**src/rtl/ex_muldiv_unit_pkg.sv**
```systemverilog
// ex_muldiv_unit_pkg: shared state codes and step count for the EX multiply/divide unit
package ex_muldiv_unit_pkg;
  localparam int MD_STEPS = 32;
  localparam int MD_CNT_W = $clog2(MD_STEPS);
  typedef enum logic [1:0] {
    MD_IDLE = 2'd0,
    MD_CALC = 2'd1,
    MD_SIGN = 2'd2
  } md_state_t;
endpackage

```
**src/rtl/ex_muldiv_unit_step_core.sv**
```systemverilog
// ex_muldiv_unit_step_core: one combinational add-shift (mult) or trial-subtract-shift (div) iteration
module md_step_core #(
  parameter int WIDTH = 32
) (
  input  logic             is_mult,
  input  logic [WIDTH-1:0] acc,
  input  logic [WIDTH-1:0] q,
  input  logic [WIDTH-1:0] b,
  output logic [WIDTH-1:0] acc_n,
  output logic [WIDTH-1:0] q_n
);
  logic [WIDTH:0] sum, rem_t, diff;
  always_comb begin
    sum   = {1'b0, acc} + (q[0] ? {1'b0, b} : '0);
    rem_t = {acc, q[WIDTH-1]};
    diff  = rem_t - {1'b0, b};
    acc_n = is_mult ? sum[WIDTH:1] : (diff[WIDTH] ? rem_t[WIDTH-1:0] : diff[WIDTH-1:0]);
    q_n   = is_mult ? {sum[0], q[WIDTH-1:1]} : {q[WIDTH-2:0], ~diff[WIDTH]};
  end
endmodule

```
**src/rtl/ex_muldiv_unit.sv**
```systemverilog
// ex_muldiv_unit: 33-cycle multiply/divide unit with HI/LO registers and mthi/mtlo writes
module ex_muldiv_unit
  import ex_muldiv_unit_pkg::*;
#(
  parameter int WIDTH = 32
) (
  input  logic             clk,
  input  logic             rst,
  input  logic             clr,
  input  logic             start,
  input  logic             md_is_mult,
  input  logic             md_is_unsigned,
  input  logic [WIDTH-1:0] op_a,
  input  logic [WIDTH-1:0] op_b,
  input  logic             lhr_wen,
  input  logic             lhr_is_hi,
  input  logic [WIDTH-1:0] lhr_wdata,
  output logic             busy,
  output logic             done,
  output logic [WIDTH-1:0] hi,
  output logic [WIDTH-1:0] lo
);
  md_state_t state, state_n;
  logic [MD_CNT_W-1:0] cnt;
  logic [WIDTH-1:0] acc, q, b, acc_n, q_n, a_mag, b_mag, quo, rem, hi_res, lo_res;
  logic [2*WIDTH-1:0] prod, prod_f;
  logic mult, neg_q, neg_r, sa, sb, launch, finish;
  md_step_core #(.WIDTH(WIDTH)) u_step (
    .is_mult(mult),
    .acc(acc),
    .q(q),
    .b(b),
    .acc_n(acc_n),
    .q_n(q_n)
  );
  assign busy   = state != MD_IDLE;
  assign launch = state == MD_IDLE && start && !clr;
  assign finish = state == MD_SIGN && !clr;
  always_comb begin
    state_n = clr ? MD_IDLE
            : state == MD_IDLE ? (start ? MD_CALC : MD_IDLE)
            : state == MD_CALC ? (cnt == '0 ? MD_SIGN : MD_CALC)
            : MD_IDLE;
  end
  always_ff @(posedge clk) state <= rst ? MD_IDLE : state_n;
  always_comb begin
    sa     = !md_is_unsigned && op_a[WIDTH-1];
    sb     = !md_is_unsigned && op_b[WIDTH-1];
    a_mag  = sa ? -op_a : op_a;
    b_mag  = sb ? -op_b : op_b;
    prod   = {acc, q};
    prod_f = neg_q ? -prod : prod;
    // divide by zero leaves acc = |a|, so the remainder fix-up alone restores HI = op_a
    quo    = b == '0 ? '1 : (neg_q ? -q : q);
    rem    = neg_r ? -acc : acc;
    hi_res = mult ? prod_f[2*WIDTH-1:WIDTH] : rem;
    lo_res = mult ? prod_f[WIDTH-1:0] : quo;
  end
  always_ff @(posedge clk) begin
    if (rst) begin
      cnt   <= '0;
      acc   <= '0;
      q     <= '0;
      b     <= '0;
      mult  <= 1'b0;
      neg_q <= 1'b0;
      neg_r <= 1'b0;
      done  <= 1'b0;
      hi    <= '0;
      lo    <= '0;
    end else begin
      done <= finish;
      if (launch) begin
        cnt   <= MD_CNT_W'(MD_STEPS - 1);
        acc   <= '0;
        q     <= a_mag;
        b     <= b_mag;
        mult  <= md_is_mult;
        neg_q <= sa ^ sb;
        neg_r <= sa && !md_is_mult;
      end else if (state == MD_CALC) begin
        cnt <= cnt - 1'b1;
        acc <= acc_n;
        q   <= q_n;
      end
      if (finish) begin
        hi <= hi_res;
        lo <= lo_res;
      end else if (state == MD_IDLE && lhr_wen && !start && !clr) begin
        if (lhr_is_hi) hi <= lhr_wdata;
        else lo <= lhr_wdata;
      end
    end
  end
endmodule

```
**config.mk**
```make
export PLATFORM = asap7
export DESIGN_NAME = ex_muldiv_unit
export DESIGN_NICKNAME = d
export VERILOG_FILES = /design/src/rtl/ex_muldiv_unit_pkg.sv /design/src/rtl/ex_muldiv_unit_step_core.sv /design/src/rtl/ex_muldiv_unit.sv
export SDC_FILE = /design/constraint.sdc
export NUM_CORES = 1
export LEC_CHECK = 0
export ABC_CLOCK_PERIOD_IN_PS = 850
export BUFFER_PORTS_ARGS = -buffer_cell BUFx2_ASAP7_75t_R
export CAP_MARGIN = 5
export CORE_MARGIN = 1
export CORE_UTILIZATION = 39
export CORNER = TC
export DETAILED_ROUTE_END_ITERATION = 10
export SYNTH_ARGS = -nofsm -noshare
export SYNTH_HDL_FRONTEND = slang
export SYNTH_HIERARCHICAL = 1
export SYNTH_MINIMUM_KEEP_SIZE = 0
export SYNTH_SLANG_ARGS = --single-unit
```
**constraint.sdc**
```tcl
# times in ps, capacitances in fF
create_clock -name clk -period 850 [get_ports clk]
set_input_delay 42.5 -clock clk [delete_from_list [all_inputs] [get_ports clk]]
set_output_delay 42.5 -clock clk [all_outputs]
set_load 1 [all_outputs]
```
# == After elaboration in Yosys (flattened, before gate mapping) ==
# Cells that the tools add are included.
# word_totals
ff_bits,171
inputBits,104
output_inout_bits,66
word_cells,74
# op_classes
addsub,8
n_eq_ne,3
n_mux,26
bitwise,2
reduce_logical,24
# op_table
cell,count
$mux 32,19
$neg 32->32,4
$mux 64,1
$neg 64->64,1
$add 32x33->33,1
$sub 33x32->33,1
$logic_not 32->1,1
$mux 5,2
$logic_and 1x1->1,9
$reduce_bool 2->1,4
$mux 2,3
$logic_not 5->1,1
$sub 5x1->5 const B,1
$logic_not 1->1,4
$reduce_and 2->1,2
$reduce_or 2->1,2
$eq 2x1->1 const B,1
$eq 2x2->1 const B,1
$logic_not 2->1,1
$ne 2x1->1 const B,1
$mux 1,1
$not 1->1,1
$xor 1x1->1,1

# == Longest topological paths before layout ==
# Gate-level depths: netlist of run 1.
# depth
depth_word,6
mapped_depth,21
depth_no_buf,16

# == Cells and area by module ==
# Netlist of run 1, hierarchy kept.
# by_module_without_submodules
mod,instances,cells_each,area_each_um2,seq_area_each_um2
ex_muldiv_unit,1,1411,169.872,49.864
md_step_core,1,1164,124.003,0.000

# == Least setup slack after synthesis of run 1 ==
# No wires, ideal clock.
# synth_timing
path_kind,register to register
from,reg q[0]
to,reg acc[31]
setup_time_ps,6.8
arrival_ps,672.5
t_required_ps,843.2
path_slack_ps,170.8
path_stages_with_launch,22
path_buffers,6
period_less_slack_ps,679.2
cell_sequence,DFFHQNx1 -> BUFx2 -> INVx1 -> BUFx2 -> BUFx2 -> BUFx2 -> BUFx2 -> BUFx2 -> AND3x1 -> INVx1 -> FAx1 -> OA221x2 -> AO221x1 -> OA31x2 -> OA211x2 -> OA21x2 -> OA211x2 -> OA21x2 -> OA211x2 -> AO221x1 -> OR3x1 -> OA211x2
# synth_via
elab_chain_cells,3
# synth_lines
element,line,rtl
start: declaration,ex_muldiv_unit.sv:25,"logic [WIDTH-1:0] acc, q, b, acc_n, q_n, a_mag, b_mag, quo, rem, hi_res, lo_res;"
start signal: assignment,ex_muldiv_unit.sv:76,q <= a_mag;
start signal: assignment,ex_muldiv_unit.sv:84,q <= q_n;
$mux 32,ex_muldiv_unit_step_core.sv:14,"sum = {1'b0, acc} + (q[0] ? {1'b0, b} : '0);"
$add 32x33->33,ex_muldiv_unit_step_core.sv:14,
$mux 32,ex_muldiv_unit_step_core.sv:17,acc_n = is_mult ? sum[WIDTH:1] : (diff[WIDTH] ? rem_t[WIDTH-1:0] : diff[WIDTH-1:0]);
via acc_n[31],ex_muldiv_unit.sv:25,
end signal: assignment,ex_muldiv_unit.sv:83,acc <= acc_n;
end: declaration,ex_muldiv_unit.sv:25,
# The timed path passes the listed nets, and every way through them passes these cells.
# A chain may end at the register's enable or synchronous reset.

# == Worst setup path in the final report of run 1 ==
# layout_timing
from,reg q[0]
to,reg acc[24]
# Same word-level chain as after synthesis.

==> reports/qor.csv, run 1 <==
stage,metric,value,unit
status,status,finished clean,
grt,GRT overflow,0,
worst_setup_path,crit-path max FO,66,
logic_synthesis,"Avg Cell Area, Syn",0.114,um2
clocking,Root Buffer,BUFx8,
drt,ANT nets after route,0,
logic_synthesis,register area share after synthesis,17.0,%
logic_synthesis,"FF+latch count, synth",171,
min_path,worst min path class,input port to flop,
worst_setup_path,critical path arrival,745,ps
clocking,maximum buffer depth of the clock tree,2,
clocking,CTS tree,built,
drt,vias per cell,8.83,
final_layout,# nets final,2716,
grt,grt M4 use,2.19,%
grt,vias in the first global route,21700,
clocking,clock slew at reported path FFs,15,ps
logic_synthesis,post-synthesis cell area,294,um2
sta,Final Slew Violations,0,
logic_synthesis,Synth area leaders,"DFFHQNx1 (17%), XNOR2x2 (10%), OA211x2 (6.7%), AND2x2 (6.5%), AO21x1 (6.5%)",
placement,Post-DP Area,299,um2
drt,1st-iter DRT viols,742,
grt,global-route layer with the greatest usage,M2,
logic_synthesis,post-synth net total,2681,
drt,DR WL M3,4130,um
placement,Placed Cells,2808,
drt,DR pass1 iterations,4,
logic_synthesis,dominant synthesized flop cell,DFFHQNx1,
worst_setup_path,Worst Setup EP,acc[24],
drt,wire length per cell,3.01,um
worst_setup_path,reg2reg end,acc[24],
drt,DRT Wirelength,8640,um
clocking,clk sinks,171,
worst_setup_path,R2R depth,13,
final_layout,Antenna Cells,0,
placement,post-DP HPWL,6750,um
final_layout,"Cell Count, Final, Fillers Out",2875,
worst_setup_path,Startpoint Class,flop,
floorplanning,Core Box Area,747,um2
grt,largest net degree at the start of global routing,98,
worst_setup_path,worst reg2reg setup slack,175,ps
worst_setup_path,critical path type,flop to flop,
grt,M2 Use GR,28.9,%
drt,DRC,0,
clocking,worst skew pair latency,85,ps
worst_setup_path,Worst Setup End Kind,flop,
sta,slew margin rel.,25.6,%
sta,skew final,11.4,ps
final_layout,share of layout cells above drive strength 1,44.6,%
worst_setup_path,critical path launch point,q[0],
floorplanning,die area,867,um2
clocking,htree depth,4,
worst_setup_path,worst path required time,920,ps
floorplanning,row cnt,101,
grt,M3 usage,23.2,%
floorplanning,Die Ht,29.5,um
run,MaxCap Viol Count,0,
sta,Tcrit/Tclk final,79.4,%
logic_synthesis,Yosys warning count,33,
final_layout,final non-filler cell area,310,um2
pwr,PnR Total Power,995,uW
sta,Fin. Hold Viols,0,
logic_synthesis,Syn Inst Count,2575,
placement,Port-buffer cells,169,
sta,TNS Setup,0,ps
grt,All-Layer GR Usage,11.6,%
logic_synthesis,Cell variety after synth,47,
sta,# setup viols final,0,
sta,Max Clock Freq,1480,MHz
sta,RSZ-0062 raised after global routing,no,
pwr,Static Leak,302,nW
logic_synthesis,top cell type's share of synthesized area,17.0,%
worst_setup_path,RR Startpoint,q[0],
sta,post-route minimum period,675,ps
drt,Vias,25400,
sta,hold slack final,8.18,ps
sta,Slew @ Worst Pin,238,ps
logic_synthesis,cell accounting for the most synthesized area,DFFHQNx1,
floorplanning,effective utilization at floorplan,39.4,%
placement,pre-CTS WS,196,ps
final_layout,Area Growth Syn to Fin,5.32,%
clocking,CTS Buf Count,17,
sta,worst setup margin,175,ps
final_layout,final core utilization,41.5,%
logic_synthesis,asr flop ratio synth,0,%
placement,GPL Wtd Cong,0.632,
pwr,Peak VDD IR,2.14,mV
floorplanning,I/O pin count,170,
grt,first-pass GRT wire length,12700,um
drt,M4 wire len,871,um
pwr,Pwr per Cell Area,3220,mW/mm2
drt,M2 Routed Length,3480,um
clocking,post-cts sizing count,0,
floorplanning,die width,29.5,um
cells in the final DEF (no fill, tap or decap), types with 10 or more instances in the layout:
cell	instances
OA211x2	168
DFFHQNx1	170
AOI211x1	17
AO22x1	22
NAND2x1	114
AND5x1	47
AO32x1	35
NOR3x1	14
OR2x2	57
OA31x2	14
BUFx3	10
BUFx16f	16
OR5x1	10
AND4x1	83
AND2x2	220
INVx1	247
NAND3x1	16
AO21x1	220
OA21x2	147
AND3x1	125
NOR2x1	29
AO31x2	17
OR3x1	145
OAI21x1	42
OR4x1	36
AO221x1	27
MAJx2	25
XNOR2x2	184
AOI21x1	35
BUFx2	205
XOR2x2	51
synth_stat cells, types with 29 or more instances:
cell,instances
AO21x1,220
OR3x1,145
OAI21x1,42
INVx1,251
AO32x1,35
AOI21x1,35
OA211x2,168
DFFHQNx1,171
XOR2x2,51
OR4x1,36
AND3x1,125
XNOR2x2,184
AND2x2,220
OR2x2,57
NOR2x1,29
AND5x1,47
NAND2x1,114
BUFx2,172
AND4x1,83
OA21x2,147
worst min-delay path by stage:
stage | start | cells after the start | endpoint | slack [ps]
floorplan | clr | 2 | state[1] | 50
global placement | lo[28] | 2 | lo[28] | 63
detailed placement | lo[12] | 2 | lo[12] | 65
CTS | lhr_wdata[25] | 3 | lo[25] | 0.1
global route | lhr_wdata[14] | 3 | lo[14] | 3
finish | op_a[0] | 3 | q[0] | 8
layer usage:
layer	share of wire, %	vias up
M6	0	0
M2	40	14200
M4	10	144
M1	-	9305
M3	48	1767
M7	0	-
M5	1.9	0
sequential cells by signal (all words and copies together) (netlist names):
name	flops
acc	32
b	32
hi	32
lo	32
q	32
cnt	5
state	2
done	1
mult	1
neg_q	1
neg_r	1
final cells by class:
cell class | instances | area, um2
inverters | 252 | 11.1
flip-flops and latches | 171 | 49.9
fillers | 3850 | 437
well taps | 253 | 7.38
repair buffers | 218 | 16.3
clock inverters | 10 | 1.76
clock buffers | 21 | 5.95
multi-input cells | 1950 | 217
what timing repair did:
action | CTS | global route
hold buffers | 36 | 0
setup buffers | 0 | 0
endpoints found under the hold margin | 36 | 0
where the power goes:
| part | internal (mW) | switching (mW) | total, mW |
|---|---|---|---|
| registers | 0.259 | 0.0174 | 0.277 |
| clock network | 0.156 | 0.115 | 0.271 |
| logic | 0.218 | 0.229 | 0.448 |
kinds of logic after synthesis:
group           count (synthesis)  share of synthesized area, %
compound gates                786                          30.9
fa+ha+maj                      27                          1.26
buf+inv                       454                          9.13
xor+xnor                      238                          13.0
flops                         171                          17.0
simple gates                  899                          28.7
worst max-delay path: stages (launching register included):
cell and delay (ps):
DFFHQNx1 75, INVx3 68, BUFx6f 58, INVx1 54
OA211x2 48, OR4x1 46, NAND2x1 22, AO221x1 44
NAND2x1 21, AND3x1 28, OA211x2 34, OR4x1 37
OR3x1 26, OA211x2 36
No activity file was read; power rests on OpenSTA's default activity.
==> inputs of run 2 (changes only) <==
--- a/config.mk
+++ b/config.mk
@@ -5,7 +5,7 @@
 export SDC_FILE = /design/constraint.sdc
 export NUM_CORES = 1
 export LEC_CHECK = 0
-export ABC_CLOCK_PERIOD_IN_PS = 850
+export ABC_CLOCK_PERIOD_IN_PS = 592
 export BUFFER_PORTS_ARGS = -buffer_cell BUFx2_ASAP7_75t_R
 export CAP_MARGIN = 5
 export CORE_MARGIN = 1
==> constraint.sdc (replaced) <==
# times in ps, capacitances in fF
create_clock -name clk -period 592 [get_ports clk]
set_input_delay 29.6 -clock clk [delete_from_list [all_inputs] [get_ports clk]]
set_output_delay 29.6 -clock clk [all_outputs]
set_load 1 [all_outputs]
==> run 2 against run 1 <==
  * Non-clock buffer count increased by 120
  * Total power rose by 46%
  * Final area increased by 3.3%
  * Setup slack worse by 160 ps
  * Clock power rose by 47%
  * Register-to-register slack worse by 160 ps
  * Global-route usage increased by 0.27 points
  * Sequential power up 43%
  * Clock skew is 0.84 ps higher
  * Critical path type unchanged
  * Die area unchanged
  * Cell count rose by 4.2%
  * First-iteration DRC count shrank 5.5%
  * Largest power group unchanged
==> reports/qor.csv, run 2 (synthesis gave the netlist of run 1 again) <==
stage,metric,value,unit
status,status,finished clean,
clocking,Root Buffer,BUFx8,
worst_setup_path,R2R depth,15,
clocking,maximum buffer depth of the clock tree,2,
worst_setup_path,RR Startpoint,b[0],
clocking,post-cts sizing count,0,
sta,RSZ-0062 raised after global routing,no,
worst_setup_path,reg2reg end,acc[12],
sta,# setup viols final,0,
clocking,clk sinks,171,
sta,skew final,12.2,ps
worst_setup_path,crit-path max cell delay,61,ps
drt,ANT nets after route,0,
clocking,CTS tree,built,
floorplanning,Die Ht,29.5,um
worst_setup_path,crit-path max FO,21,
final_layout,multi-input logic area,217,um2
worst_setup_path,Most Frequent Cell on Critical Path,OA211x2,
worst_setup_path,"slowest stage cell, crit path",OA21x2,
final_layout,# nets final,2836,
grt,first-pass GRT wire length,12900,um
clocking,htree depth,4,
pwr,Static Leak,317,nW
clocking,worst skew pair latency,86,ps
final_layout,register area,49.9,um2
grt,largest net degree at the start of global routing,97,
sta,slew margin rel.,35.9,%
final_layout,Area Growth Syn to Fin,8.82,%
floorplanning,row cnt,101,
floorplanning,I/O pin count,170,
sta,Max Clock Freq,1730,MHz
placement,Port-buffer cells,169,
worst_setup_path,worst reg2reg setup slack,14,ps
sta,Slew @ Worst Pin,205,ps
drt,1st-iter DRT viols,701,
placement,post-DP HPWL,6980,um
pwr,sequential share of power,27.2,%
final_layout,"Cell Count, Final, Fillers Out",2996,
sta,Tcrit/Tclk final,97.6,%
worst_setup_path,worst-path cell chain,INVx1 > AND2x2 > FAx1 > OR2x2 > OA211x2 > OAI21x1 > AO31x2 > AOI211x1 > OA211x2 > OA21x2 > BUFx3 > OA21x2 > OR3x1 > OR3x1 > OA211x2,
pwr,clock network power share,27.4,%
worst_setup_path,Worst path top cell family by delay,compound AO/OA/AOI/OAI gates,
final_layout,share of layout cells above drive strength 1,47.1,%
pwr,Switching Share,36.0,%
floorplanning,die width,29.5,um
floorplanning,effective utilization at floorplan,39.4,%
worst_setup_path,Worst Setup End Kind,flop,
worst_setup_path,critical path launch point,b[0],
worst_setup_path,worst path required time,662,ps
drt,wire length per cell,2.97,um
sta,Final Slew Violations,0,
placement,Placed Cells,2871,
grt,GRT overflow,0,
min_path,worst min path class,input port to flop,
final_layout,Fillers,3785,
pwr,Pwr per Cell Area,4560,mW/mm2
drt,Vias,26000,
pwr,combinational power share,45.5,%
final_layout,"commonest non-fill, non-tap cell in the layout",BUFx2,
worst_setup_path,CP Depth,15,
drt,DR pass1 iterations,4,
sta,post-route minimum period,578,ps
pwr,switching power,525,uW
clocking,clock slew at reported path FFs,14,ps
drt,vias per cell,8.67,
floorplanning,die area,867,um2
pwr,Internal,932,uW
sta,Fin. Hold Viols,0,
pwr,Peak VDD IR,2.97,mV
floorplanning,Core Box Area,747,um2
clocking,CTS Buf Count,17,
grt,vias in the first global route,21900,
worst_setup_path,critical path type,flop to flop,
placement,GPL Wtd Cong,0.618,
worst_setup_path,Worst Setup EP,acc[12],
worst_setup_path,Startpoint Class,flop,
clocking,post-CTS setup buffers,0,
worst_setup_path,critical path arrival,648,ps
run,MaxCap Viol Count,0,
worst_setup_path,WP buf/inv,2,
final_layout,most frequent cells in the layout,"BUFx2 (264), INVx1 (247), AND2x2 (220), AO21x1 (220), XNOR2x2 (184)",
final_layout,Antenna Cells,0,
drt,DRT Wirelength,8890,um
drt,DRC,0,
grt,All-Layer GR Usage,11.9,%
pwr,PnR Total Power,1.46,mW
-- run 2: changes by cell type in the layout (fill, tap and decap cells not counted), sizes merged --
cell     before  now
INV         259  258
BUF         239  360
CKINVDC       3    4
-- run 2: per-layer routing --
metal | vias up | track usage [%] | wire (um)
M7 | - | 0 | 0
M6 | 0 | 0 | 0
M5 | 0 | 1.83 | 145
M4 | 157 | 2.89 | 990
M3 | 1955 | 23.6 | 4230
M2 | 14300 | 29.4 | 3530
M1 | 9548 | - | -
-- run 2: area by class of cell --
cell class                      instances  share of cell area [%]
Timing Repair Buffer                  338                    8.16
Tap cell                              253                    2.31
Clock inverter                         10                   0.611
Inverter                              252                    3.47
Clock buffer                           22                    1.94
Multi-Input combinational cell       1950                    67.9
Sequential cell                       171                    15.6
-- run 2: worst min path at each step --
stage,from,endpoint,depth (start not counted)
2_1_floorplan,clr,state[1],2
3_3_place_gp,lo[28],lo[28],2
3_5_place_dp,lhr_wdata[0],lo[0],3
4_1_cts,op_b[7],b[7],3
5_1_grt,op_a[3],q[3],4
6_report,op_a[3],q[3],4
-- run 2: repair_timing --
action / CTS / global route
setup endpoints to repair: 0 / 0
endpoints found under the hold margin: 94 / 2
hold buffers: 91 / 2
-- run 2: through the flow --
step	instance area [um2]	worst slack, ps	util (%)	setup TNS (ps)	hold WS, ps
floorplan	295	-1.58	-	-1.58	36.9
global placement	305	35.5	40.8	0	63.3
detailed placement	305	31.4	40.8	0	63.4
CTS	320	17.2	42.8	0	0.642
global route	320	3.21	42.8	0	2.15
finish	320	13.9	42.8	0	5.27
-- run 2: power groups by stage --
stage	Combinational [mW]	Sequential [mW]	Clock [mW]
CTS	0.653	0.396	0.402
global placement	0.640	0.406	0
floorplan	0.557	0.399	0
detailed placement	0.641	0.406	0
global route	0.683	0.397	0.413
finish	0.662	0.396	0.399
-- run 2: worst min-delay path, delay by kind of cell --
| family | cells | cell delay, ps |
|---|---|---|
| buffers and inverters | 2 | 32 |
| XOR/XNOR | 1 | 23 |
| AO/OA/AOI/OAI | 1 | 15 |
